===== src/rtl/mul_seq_ctl_pkg.sv =====
// mul_pkg: function codes, HiLo-open opcode and sequencer state encoding shared with the ALU control decoder
package mul_pkg;
   localparam logic [5:0] F_MULTU   = 6'd25;
   localparam logic [5:0] F_MFHI    = 6'd16;
   localparam logic [5:0] F_MFLO    = 6'd18;
   localparam logic [5:0] HILO_OPEN = 6'b111111;
   typedef enum logic [1:0] {
      S_IDLE  = 2'd0,
      S_LOAD  = 2'd1,
      S_RUN   = 2'd2,
      S_WRITE = 2'd3
   } state_e;
   function automatic logic uses_hilo(input logic [5:0] f);
      return f == F_MULTU || f == F_MFHI || f == F_MFLO;
   endfunction
endpackage


===== src/rtl/mul_seq_ctl_if.sv =====
// mul_seq_ctl_if: decode-side issue signals and multiplier/HiLo control bundle
interface mul_seq_ctl_if #(parameter int CNT_W = 6);
   logic             issue_valid;
   logic [5:0]       funct;
   logic             mul_load;
   logic             mul_step;
   logic             hilo_wr;
   logic [5:0]       mul_op;
   logic [CNT_W-1:0] step_cnt;
   logic             busy;
   logic             stall;
   logic             done;
   modport master (
      output issue_valid, funct,
      input  mul_load, mul_step, hilo_wr, mul_op, step_cnt, busy, stall, done
   );
   modport slave (
      input  issue_valid, funct,
      output mul_load, mul_step, hilo_wr, mul_op, step_cnt, busy, stall, done
   );
endinterface


===== src/rtl/mul_seq_ctl_step_counter.sv =====
// step_counter: multiply step counter with clear, enable and terminal flag at WIDTH-1
module step_counter #(
   parameter int WIDTH = 32,
   parameter int CNT_W = 6
) (
   input  logic             clk,
   input  logic             rst,
   input  logic             clr_i,
   input  logic             en_i,
   output logic [CNT_W-1:0] cnt_o,
   output logic             last_o
);
   logic [CNT_W-1:0] cnt_q, cnt_d;
   always_comb cnt_d = clr_i ? '0 : en_i ? cnt_q + 1'b1 : cnt_q;
   always_ff @(posedge clk)
      if (rst) cnt_q <= '0;
      else     cnt_q <= cnt_d;
   assign cnt_o  = cnt_q;
   assign last_o = cnt_q == CNT_W'(WIDTH - 1);
endmodule


===== src/rtl/mul_seq_ctl.sv =====
// mul_seq_ctl: sequences the shift-add multiplier through load, WIDTH steps and one HiLo write
module mul_seq_ctl
   import mul_pkg::*;
#(
   parameter int WIDTH = 32,
   parameter int CNT_W = 6
) (
   input logic         clk,
   input logic         rst,
   mul_seq_ctl_if.slave bus
);
   state_e state_q, state_d;
   logic   accept, last;
   assign accept = bus.issue_valid && bus.funct == F_MULTU && state_q == S_IDLE;
   step_counter #(.WIDTH(WIDTH), .CNT_W(CNT_W)) u_cnt (
      .clk   (clk),
      .rst   (rst),
      .clr_i (accept),
      .en_i  (state_q == S_RUN),
      .cnt_o (bus.step_cnt),
      .last_o(last)
   );
   always_comb begin
      state_d = state_q;
      unique case (state_q)
         S_IDLE:  state_d = accept ? S_LOAD : S_IDLE;
         S_LOAD:  state_d = S_RUN;
         S_RUN:   state_d = last ? S_WRITE : S_RUN;
         default: state_d = S_IDLE;
      endcase
   end
   always_ff @(posedge clk)
      if (rst) state_q <= S_IDLE;
      else     state_q <= state_d;
   assign bus.mul_load = state_q == S_LOAD;
   assign bus.mul_step = state_q == S_RUN;
   assign bus.hilo_wr  = state_q == S_WRITE;
   assign bus.done     = state_q == S_WRITE;
   assign bus.busy     = state_q != S_IDLE;
   assign bus.mul_op   = (state_q == S_LOAD || state_q == S_RUN) ? F_MULTU :
                         state_q == S_WRITE ? HILO_OPEN : 6'd0;
   // an accepting multu sees busy=0, so it is never stalled by itself
   assign bus.stall    = bus.busy && bus.issue_valid && uses_hilo(bus.funct);
endmodule

===== src/flat_wrapper.sv =====
// flat-port wrapper written by rule: the top's interface ports become plain ports
module mul_seq_ctl_flat import mul_pkg::*;
#(
   parameter int WIDTH = 32,
   parameter int CNT_W = 6
)
  (clk, rst, bus_issue_valid, bus_funct, bus_mul_load, bus_mul_step, bus_hilo_wr, bus_mul_op, bus_step_cnt, bus_busy, bus_stall, bus_done);
  mul_seq_ctl_if #(.CNT_W(CNT_W)) bus_i ();
  input logic clk;
  input logic rst;
  input wire logic [$bits(bus_i.issue_valid)-1:0] bus_issue_valid;
  input wire logic [$bits(bus_i.funct)-1:0] bus_funct;
  output wire logic [$bits(bus_i.mul_load)-1:0] bus_mul_load;
  output wire logic [$bits(bus_i.mul_step)-1:0] bus_mul_step;
  output wire logic [$bits(bus_i.hilo_wr)-1:0] bus_hilo_wr;
  output wire logic [$bits(bus_i.mul_op)-1:0] bus_mul_op;
  output wire logic [$bits(bus_i.step_cnt)-1:0] bus_step_cnt;
  output wire logic [$bits(bus_i.busy)-1:0] bus_busy;
  output wire logic [$bits(bus_i.stall)-1:0] bus_stall;
  output wire logic [$bits(bus_i.done)-1:0] bus_done;
  assign bus_i.issue_valid = bus_issue_valid;
  assign bus_i.funct = bus_funct;
  assign bus_mul_load = bus_i.mul_load;
  assign bus_mul_step = bus_i.mul_step;
  assign bus_hilo_wr = bus_i.hilo_wr;
  assign bus_mul_op = bus_i.mul_op;
  assign bus_step_cnt = bus_i.step_cnt;
  assign bus_busy = bus_i.busy;
  assign bus_stall = bus_i.stall;
  assign bus_done = bus_i.done;
  mul_seq_ctl #(.WIDTH(WIDTH), .CNT_W(CNT_W)) u_core (.clk(clk), .rst(rst), .bus(bus_i));
endmodule

===== config.mk =====
export PLATFORM = asap7
export DESIGN_NAME = mul_seq_ctl_flat
export DESIGN_NICKNAME = d
export VERILOG_FILES = /design/src/rtl/mul_seq_ctl_pkg.sv /design/src/rtl/mul_seq_ctl_if.sv /design/src/rtl/mul_seq_ctl_step_counter.sv /design/src/rtl/mul_seq_ctl.sv /design/src/flat_wrapper.sv
export SDC_FILE = /design/constraint.sdc
export NUM_CORES = 1
export LEC_CHECK = 0
export BUFFER_PORTS_ARGS = -buffer_cell BUFx2_ASAP7_75t_R
export CAP_MARGIN = 20
export CORE_MARGIN = 3
export CORE_UTILIZATION = 40
export CORNER = BC
export CTS_CLUSTER_SIZE = 30
export DETAILED_ROUTE_END_ITERATION = 12
export GPL_TIMING_DRIVEN = 0
export PLACE_DENSITY = 0.74
export SYNTH_ARGS = -nofsm -noshare
export SYNTH_HDL_FRONTEND = slang
export SYNTH_SLANG_ARGS = --single-unit
export TNS_END_PERCENT = 1

===== constraint.sdc =====
# times in ps, capacitances in fF
create_clock -name clk -period 150 [get_ports clk]
set_input_delay 30 -clock clk [delete_from_list [all_inputs] [get_ports clk]]
set_output_delay 30 -clock clk [all_outputs]
set_load 1 [all_outputs]

==> results.cfg, run 1 <==
[critical_path]
cp.arrival_ps = 138
cp-end-kind = output port
worstPathCellList = NAND2x2 > OA211x2 > BUFx3
critPathKind = reg2out
cp_slowest_stage_delay_ps = 56
crit_family = flip-flops
start_kind = flip-flop
worst-path-buf-inv = 1
crit_slowest_cell = DFFHQNx2
crit_required_ps = 120
cp_max_fo = 6

[yosys]
syn-cell-area_sq_um = 6.68
synth.avg_cell_area_sq_um = 0.111
synth-seq-cells = 8
synth.distinct_cells = 23
yosysTopAreaCell = DFFHQNx1
syn_inst = 60
yosysSeqAreaShare_pct = 34.9
synth_warnings = 1
synth_fp_nets = 69
synth_area_leaders = DFFHQNx1 35%, INVx1 7.9%, NAND2x1 7.9%, BUFx2 7.6%, AND3x1 6.6%
synth_top_area_share_pct = 34.9

[floorplan]
die_y_um = 10.1
start_util_pct = 43.6
die_w_um = 10.1
die_area_sq_um = 102
rows = 14
core_area_sq_um = 15.3
ios = 27

[power]
p_per_area_nw_per_um2 = 14700
p_leak_nw = 6.56
ir_drop_uv = 4600

[timing]
slew_headroom_pct = 87.9
hold_violations = 0
setup_viol = 14
clock.fmax_mhz = 5950
fin_ws_ps = -18.1
worst_slew_pin_slew_ps = 38.6
rsz0062_at_grt = true
period_share_pct = 112
min_period_ps = 168
drv_slew = 0
clock_skew_ps = 1.21

[cts]
numCtsBuffers = 3
cts_buffer_depth = 2
clkLatencyLatePin_ps = 28
path_clk_slew_ps = 11
cts_sinks = 8
cts_max_level = 1
root_buffer = BUFx2
cts_tree = done

[route]
first_pass_iters = 2
m2_length_um = 43
route.m4.wl_um = 28
finalWirelength_um = 196
avgRoutedWirePerCell_um = 1.66
drc = 0
wl_m3_um = 103
dr.first_iter.drc_count = 1
dr.max_layer_used = M5
num_vias = 582
ant_nets = 0
via_per_inst = 4.93

[global_route]
grt_pass1_vias = 609
grt_max_degree = 7
gr-total-overflow = 0
grt_pass1_wl_um = 299
grtUsageTotal_pct = 2.51

[hold_path]
worstHoldPathType = in2reg

[placed_design]
hpwlAfterDp_um = 179
routabilityCongestion = 0.465
dp.cells = 114
portBuffers = 26
postPlaceCellArea_sq_um = 9.39

[final_layout]
nets = 101
finish.utilization_pct = 64.9
fill_cells = 97
fin_cells = 118
fin_area_sq_um = 9.93
drive_above_1_share_pct = 55.6
antennaDiodeCount = 0
area_growth_pct = 48.7

[status]
violations = negative setup slack
outcome = complete, but fails checks

[run]
cap_violations = 0
## power breakdown
| part | internal, mW | switching, mW |
|---|---|---|
| Sequential | 0.0808 | 0.000182 |
| Combinational | 0.00605 | 0.00567 |
| Clock | 0.0268 | 0.0268 |
## repair_timing
item / in CTS / in global routing
resized for setup: 7 / 1
setup endpoints to repair: 15 / 16
setup buffers: 1 / 0
hold buffers: 0 / 0
pin swaps: 6 / 3
## flip-flops by register name, summed over array words and instances (netlist names)
register,flops
u_core.state_q,2
u_core.u_cnt.cnt_o,6
## cell families (layout without fill, tap and decap cells)
group	Yosys count	count (layout)	share of synthesized area, %
AO/OA/AOI/OAI	7	7	12.4
XOR/XNOR	1	1	2.62
buffers and inverters	21	51	17.9
flip-flops	8	8	34.9
AND/OR/NAND/NOR	23	23	32.1
## routing by layer
metal | GRT usage [%] | vias to the layer above
M7 | 0 | -
M2 | 2.88 | 277
M5 | 1.61 | 0
M6 | 0 | 0
M3 | 5.30 | 34
M1 | - | 247
M4 | 2.68 | 24
## path summary, 6_finish.rpt
path,to,depth (start not counted),startpoint,slack (ps)
worst max-delay path,bus_stall,3,u_core.state_q[0],-18
worst min-delay path,u_core.state_q[0],2,rst,15
worst max register to register,u_core.state_q[0],4,u_core.u_cnt.cnt_o[3],-6
worst min register to register,u_core.u_cnt.cnt_o[4],2,u_core.u_cnt.cnt_o[4],48
## cells in the mapped netlist
cell / count
AND5x1: 1
OR3x1: 1
NAND2x1: 6
OR4x2: 1
INVx3: 1
AND2x2: 2
OR5x1: 1
XNOR2x1: 1
OR4x1: 2
OAI21x1: 1
BUFx2: 7
NOR2x1: 2
AOI211x1: 1
AND4x1: 1
OA21x2: 1
AO21x1: 1
DFFHQNx1: 8
AND3x1: 5
AOI21x1: 1
OA211x2: 2
BUFx3: 1
INVx1: 12
OR2x2: 1
## area by class of cell
class / count / area (sq um) / area share (%)
Buffer: 8 / 0.598 / 6.02
Clock buffer: 3 / 0.219 / 2.20
Inverter: 13 / 0.612 / 6.17
Multi-Input combinational cell: 31 / 3.27 / 32.9
Sequential cell: 8 / 2.35 / 23.6
Tap cell: 28 / 0.816 / 8.22
Timing Repair Buffer: 27 / 2.07 / 20.9
## cell usage in the layout (no fill, tap or decap), drive strengths merged
| cell type | Yosys | routed |
|---|---|---|
| OR4 | 3 | 3 |
| OAI21 | 1 | 1 |
| AND3 | 5 | 5 |
| INV | 13 | 13 |
| OA211 | 2 | 2 |
| AO21 | 1 | 1 |
| OR2 | 1 | 1 |
| AOI21 | 1 | 1 |
| NOR2 | 2 | 2 |
| XNOR2 | 1 | 1 |
| NAND2 | 6 | 6 |
| AND2 | 2 | 2 |
| AND4 | 1 | 1 |
| AOI211 | 1 | 1 |
| OR5 | 1 | 1 |
| OR3 | 1 | 1 |
| OA21 | 1 | 1 |
| AND5 | 1 | 1 |
| BUF | 8 | 38 |
| DFFHQN | 8 | 8 |
## stage by stage
step / setup TNS (ps) / total power, mW / setup slack [ps] / hold slack (ps)
finish: -156 / 0.146 / -18.1 / 14.9
global route: -213 / 0.151 / -20.9 / 15.0
CTS: -150 / 0.148 / -18.5 / 14.2
detailed placement: -17.7 / 0.0950 / -5.54 / 43.1
global placement: -15.6 / 0.0947 / -5.98 / 42.2
floorplan: 0 / 0.0881 / 0.615 / 25.8
No activity file was read; power rests on OpenSTA's default activity.
==> run 2, diff against run 1 <==
--- a/config.mk
+++ b/config.mk
@@ -8,13 +8,15 @@
 export BUFFER_PORTS_ARGS = -buffer_cell BUFx2_ASAP7_75t_R
 export CAP_MARGIN = 20
 export CORE_MARGIN = 3
-export CORE_UTILIZATION = 40
+export CORE_UTILIZATION = 42
 export CORNER = BC
 export CTS_CLUSTER_SIZE = 30
 export DETAILED_ROUTE_END_ITERATION = 12
 export GPL_TIMING_DRIVEN = 0
-export PLACE_DENSITY = 0.74
+export PLACE_DENSITY = 0.75
 export SYNTH_ARGS = -nofsm -noshare
 export SYNTH_HDL_FRONTEND = slang
+export SYNTH_HIERARCHICAL = 1
+export SYNTH_MINIMUM_KEEP_SIZE = 0
 export SYNTH_SLANG_ARGS = --single-unit
 export TNS_END_PERCENT = 1
==> run 2 against run 1 <==
Against the previous run:
- the flow still finishes with violations (negative setup slack)
- clock-buffer cell count is 1 higher
- final cell count is 5.1% higher
- utilization is 3.7 points higher
- via count is 16% higher
- sequential cell count stayed put
- largest cell class unchanged
- highest routed layer unchanged
==> results.cfg, run 2 <==
[placed_design]
hpwlAfterDp_um = 177
portBuffers = 26
dp.cells = 119
routabilityCongestion = 0.462

[final_layout]
nets = 106
finish.utilization_pct = 68.6
final_cell_mix = 35 x BUFx2, 9 x INVx1, 6 x AND3x1, 6 x DFFHQNx1, 5 x NOR2x1
mostFrequentLayoutCell = BUFx2
fill_cells = 84
area_growth_pct = 43.5
drive_above_1_share_pct = 63.5
largest_reg_flops = 6
antennaDiodeCount = 0
fin_cells = 124

[status]
violations = negative setup slack
outcome = complete, but fails checks

[critical_path]
cp.arrival_ps = 137
critPathKind = reg2out
crit_required_ps = 120
cp-end-kind = output port
cp_max_fo = 5
start_kind = flip-flop

[cts]
cts_tree = done
path_clk_slew_ps = 14
numCtsBuffers = 3
root_buffer = BUFx2
cts_buffer_depth = 2
cts_sinks = 8
postCtsHoldBufs = 0
clkLatencyLatePin_ps = 29
cts_max_level = 1

[run]
cap_violations = 0

[yosys]
synth_area_leaders = DFFHQNx1 31%, AND3x1 6.9%, NOR2x1 6.9%, BUFx2 6.7%, AO31x2 6.1%
synth-seq-cells = 8
synth_top_area_share_pct = 30.7
yosysTopAreaCell = DFFHQNx1
synth_fp_nets = 74
syn-cell-area_sq_um = 7.61
synth_flop_cell = DFFHQNx1
synth.most_common_cell = INVx1
synth_warnings = 34
synthTopCellsByCount = 10 x INVx1, 8 x DFFHQNx1, 7 x BUFx2
syn_inst = 65
synth.distinct_cells = 27
synthArstFlopShare_pct = 0
synth.avg_cell_area_sq_um = 0.117
yosysSeqAreaShare_pct = 30.7

[hold_path]
worstHoldPathType = in2reg

[floorplan]
die_w_um = 10.3
die_y_um = 10.3
start_util_pct = 47.8
ios = 27
die_area_sq_um = 105
core_area_sq_um = 15.9
rows = 14

[power]
power_frac_comb_pct = 7.7
clkPwrFrac_pct = 41.5
ir_drop_uv = 3280
p_leak_nw = 7.54
seq_power_share_pct = 50.8
p_per_area_nw_per_um2 = 14600
power_switching_mw = 0.0369
total_power_mw = 0.159
p_sw_share_pct = 23.1
p_int_mw = 0.122

[global_route]
grtUsageTotal_pct = 2.48
grt_max_degree = 9
grt_pass1_wl_um = 303
gr-total-overflow = 0
grt_pass1_vias = 615

[timing]
slew_headroom_pct = 86.6
worst_slew_pin_slew_ps = 43.0
fin_ws_ps = -16.7
hold_violations = 0
clock_skew_ps = 2.57
drv_slew = 0
min_period_ps = 167
setup_viol = 14
rsz0062_at_grt = true
period_share_pct = 111
finalHoldWorstSlack_ps = 26.3
clock.fmax_mhz = 6000

[route]
avgRoutedWirePerCell_um = 1.66
finalWirelength_um = 206
first_pass_iters = 2
num_vias = 674
ant_nets = 0
via_per_inst = 5.44
drc = 0
dr.first_iter.drc_count = 12
-- run 2: routing by layer --
layer  wire [um]  share of wire [%]  up-vias  global-route usage, %
M4            14                6.8       23                   1.18
M7             0                  0        -                      0
M2            55                 27      341                   3.37
M5            38                 18        0                   3.21
M3            98                 48       35                   4.66
M6             0                  0        0                      0
M1             -                  -      275                      -
-- run 2: final cells by class --
cell class	count	area, sq um	area share (%)
multi-input combinational	36	4.07	37.2
inverter	12	0.627	5.74
tap	28	0.816	7.48
sequential	8	2.36	21.6
buffer	9	0.744	6.81
clock buffer	4	0.292	2.67
timing repair buffer	27	2.01	18.4
-- run 2: what timing repair did --
action | 4_1_cts | 5_1_grt
resized for setup | 5 | 2
endpoints found under the setup margin | 16 | 17
pin swaps | 2 | 0
setup buffers | 1 | 0
-- run 2: metrics by stage --
stage	area (sq um)	TNS, ps	setup WS, ps
finish	10.9	-134	-16.7
global route	10.9	-197	-21.5
CTS	10.9	-135	-17.0
detailed placement	10.4	-30.9	-19.0
global placement	10.4	-29.5	-18.6
floorplan	7.68	-2.78	-2.78
-- run 2: power by group through the flow --
| stage | logic [mW] | clock network (mW) | registers, mW |
|---|---|---|---|
| after floorplan | 0.00531 | 0 | 0.0835 |
| after global placement | 0.0115 | 0 | 0.0835 |
| after detailed placement | 0.0117 | 0 | 0.0835 |
| after CTS | 0.0123 | 0.0662 | 0.0809 |
| after global routing | 0.0128 | 0.0686 | 0.0809 |
| final | 0.0123 | 0.0662 | 0.0809 |
-- run 2: logic make-up after synthesis --
group	share of synthesized area, %
simple gates	34.7
flops	30.7
buf+inv	17.4
compound gates	17.2
-- run 2: final timing paths --
| path | cells after the start | slack (ps) | endpoint | startpoint |
|---|---|---|---|---|
| setup / recovery | 3 | -17 | bus_stall | u_core/state_q[1] |
| setup reg to reg | 6 | -10 | u_core/u_cnt/cnt_o[4] | u_core/state_q[1] |
| hold / removal | 3 | 26 | u_core/u_cnt/cnt_o[1] | rst |
| hold reg to reg | 1 | 55 | u_core/u_cnt/cnt_o[0] | u_core/u_cnt/cnt_o[0] |
-- run 2: critical path, cell delays in order, from the launching register on --
cell and delay, ps:
DFFHQNx2 54, NAND2x2 12, OA211x2 28, BUFx3 13
==> run 3, diff against run 2 <==
--- a/config.mk
+++ b/config.mk
@@ -7,13 +7,16 @@
 export LEC_CHECK = 0
 export BUFFER_PORTS_ARGS = -buffer_cell BUFx2_ASAP7_75t_R
 export CAP_MARGIN = 20
+export CELL_PAD_IN_SITES_DETAIL_PLACEMENT = 0
+export CELL_PAD_IN_SITES_GLOBAL_PLACEMENT = 1
+export CORE_ASPECT_RATIO = 0.8
 export CORE_MARGIN = 3
-export CORE_UTILIZATION = 42
+export CORE_UTILIZATION = 30
 export CORNER = BC
 export CTS_CLUSTER_SIZE = 30
 export DETAILED_ROUTE_END_ITERATION = 12
 export GPL_TIMING_DRIVEN = 0
-export PLACE_DENSITY = 0.75
+export PLACE_DENSITY = 0.74
 export SYNTH_ARGS = -nofsm -noshare
 export SYNTH_HDL_FRONTEND = slang
 export SYNTH_HIERARCHICAL = 1
==> run 3 against run 2 <==
Against the previous run:
- the flow still finishes with violations (negative setup slack)
- largest cell class unchanged
- utilization fell by 17 points
- worst setup slack improved by 4.4 ps
- total power fell by 0.38%
- highest routed layer unchanged
- clock power fell by 1%
- non-clock buffer count rose by 5
- worst hold slack got worse by 2.5 ps
- die area rose by 16%
- clock skew fell by 0.12 ps
- combinational power barely moved
- maximum frequency rose by 2.7%
==> results.cfg, run 3 (same netlist as run 2, synthesis figures left out) <==
[placed_design]
hpwlAfterDp_um = 187
routabilityCongestion = 0.456
pre_cts_slack_ps = -20.7
portBuffers = 26

[floorplan]
core_area_sq_um = 22.5
die_area_sq_um = 122
rows = 15
start_util_pct = 33.8
ios = 27
die_w_um = 11.6
die_y_um = 10.5

[route]
drc = 0
finalWirelength_um = 217
via_per_inst = 4.98
ant_nets = 0
first_pass_iters = 2
avgRoutedWirePerCell_um = 1.66
dr.first_iter.drc_count = 5
num_vias = 653

[critical_path]
worst-path-buf-inv = 3
crit_family = flip-flops
crit_slowest_cell = DFFHQNx2
r2r_start = u_core/state_q[1]
cp_slowest_stage_delay_ps = 51
cpMostUsedCell = BUFx6f
cp.arrival_ps = 132
cp_max_fo = 3
start_kind = flip-flop
crit_required_ps = 120
worstPathCellList = BUFx6f > INVx4 > AND2x4 > BUFx6f
startpoint = u_core/state_q[1]
cp-end-kind = output port
critPathKind = reg2out

[cts]
root_buffer = BUFx2
cts_sinks = 8
clkLatencyLatePin_ps = 29
postCtsHoldBufs = 0
cts_max_level = 1
path_clk_slew_ps = 14
cts_tree = done
cts_buffer_depth = 2
numCtsBuffers = 3

[timing]
setup_viol = 16
min_period_ps = 162
period_share_pct = 108
worst_slew_pin_slew_ps = 43.5
tns_ps = -140
drv_slew = 0
hold_violations = 0
rsz0062_at_grt = true
clock_skew_ps = 2.45
slew_headroom_pct = 86.4
clock.fmax_mhz = 6160
fin_ws_ps = -12.2

[power]
ir_drop_uv = 6790
seq_power_share_pct = 51.0
p_int_mw = 0.123
p_leak_nw = 8.84
power_frac_comb_pct = 7.9
clkPwrFrac_pct = 41.1
p_sw_share_pct = 22.7
power_switching_mw = 0.0360
p_per_area_nw_per_um2 = 13600

[status]
outcome = complete, but fails checks
violations = negative setup slack

[global_route]
grt_max_degree = 8
grtUsageTotal_pct = 2.18
grt_pass1_wl_um = 332
grt_pass1_vias = 624
gr-total-overflow = 0

[final_layout]
drive_above_1_share_pct = 63.4
antennaDiodeCount = 0
largest_reg_flops = 6
mostFrequentLayoutCell = BUFx2
final_cell_mix = 32 x BUFx2, 10 x INVx1, 7 x BUFx3
area_growth_pct = 53.4
nets = 111

[hold_path]
worstHoldPathType = in2reg
min-delay-start = rst

[run]
cap_violations = 0
==> run 3: through the flow <==
stage          hold WS, ps  total power, mW  std cells  utilization (%)  area [sq um]
2_1_floorplan         38.9           0.0888         65                -          7.68
3_3_place_gp          54.2           0.0951        121             46.4          10.5
3_5_place_dp          54.2           0.0953        121             46.4          10.5
4_1_cts               23.3            0.159        129             50.7          11.4
5_1_grt               23.3            0.164        131             51.8          11.7
6_report              23.8            0.159        131             51.8          11.7
==> run 3: area by class of cell <==
type,count,area (sq um)
sequential,8,2.36
multi-input combinational,36,4.01
timing repair buffer,32,2.71
inverter,12,0.612
clock buffer,4,0.292
tap,30,0.875
fill,127,10.8
buffer,9,0.816
==> run 3: what timing repair did <==
action	4_1_cts	5_1_grt
gates resized for setup	10	3
pin swaps	4	3
setup buffers	4	2
hold endpoints to repair	0	0
endpoints found under the setup margin	15	18
==> run 3: metal layers <==
layer  global-route usage (%)  wire (um)  up-vias
M3                       3.65         89       43
M5                       1.15         23        0
M7                          0          0        -
M2                       4.13         76      308
M4                       1.88         27       17
M1                          -          -      285
M6                          0          0        0
==> run 3: final timing paths <==
kind,to,slack (ps),cells past startpoint
setup / recovery,bus_mul_step,-12,4
hold / removal,u_core/state_q[1],24,3
setup reg to reg,u_core/u_cnt/cnt_o[4],-12,7
hold reg to reg,u_core/u_cnt/cnt_o[0],55,1
==> run 3: tightest hold or removal path, stage by stage <==
cell and delay (ps):
BUFx2 11, INVx1 8, OA21x2 13
==> run 3: power by group through the flow <==
stage               Clock [mW]  Combinational, mW  Sequential [mW]
detailed placement           0             0.0118           0.0835
floorplan                    0            0.00531           0.0835
global route            0.0695             0.0131           0.0808
global placement             0             0.0116           0.0835
CTS                     0.0661             0.0125           0.0809
finish                  0.0653             0.0126           0.0809
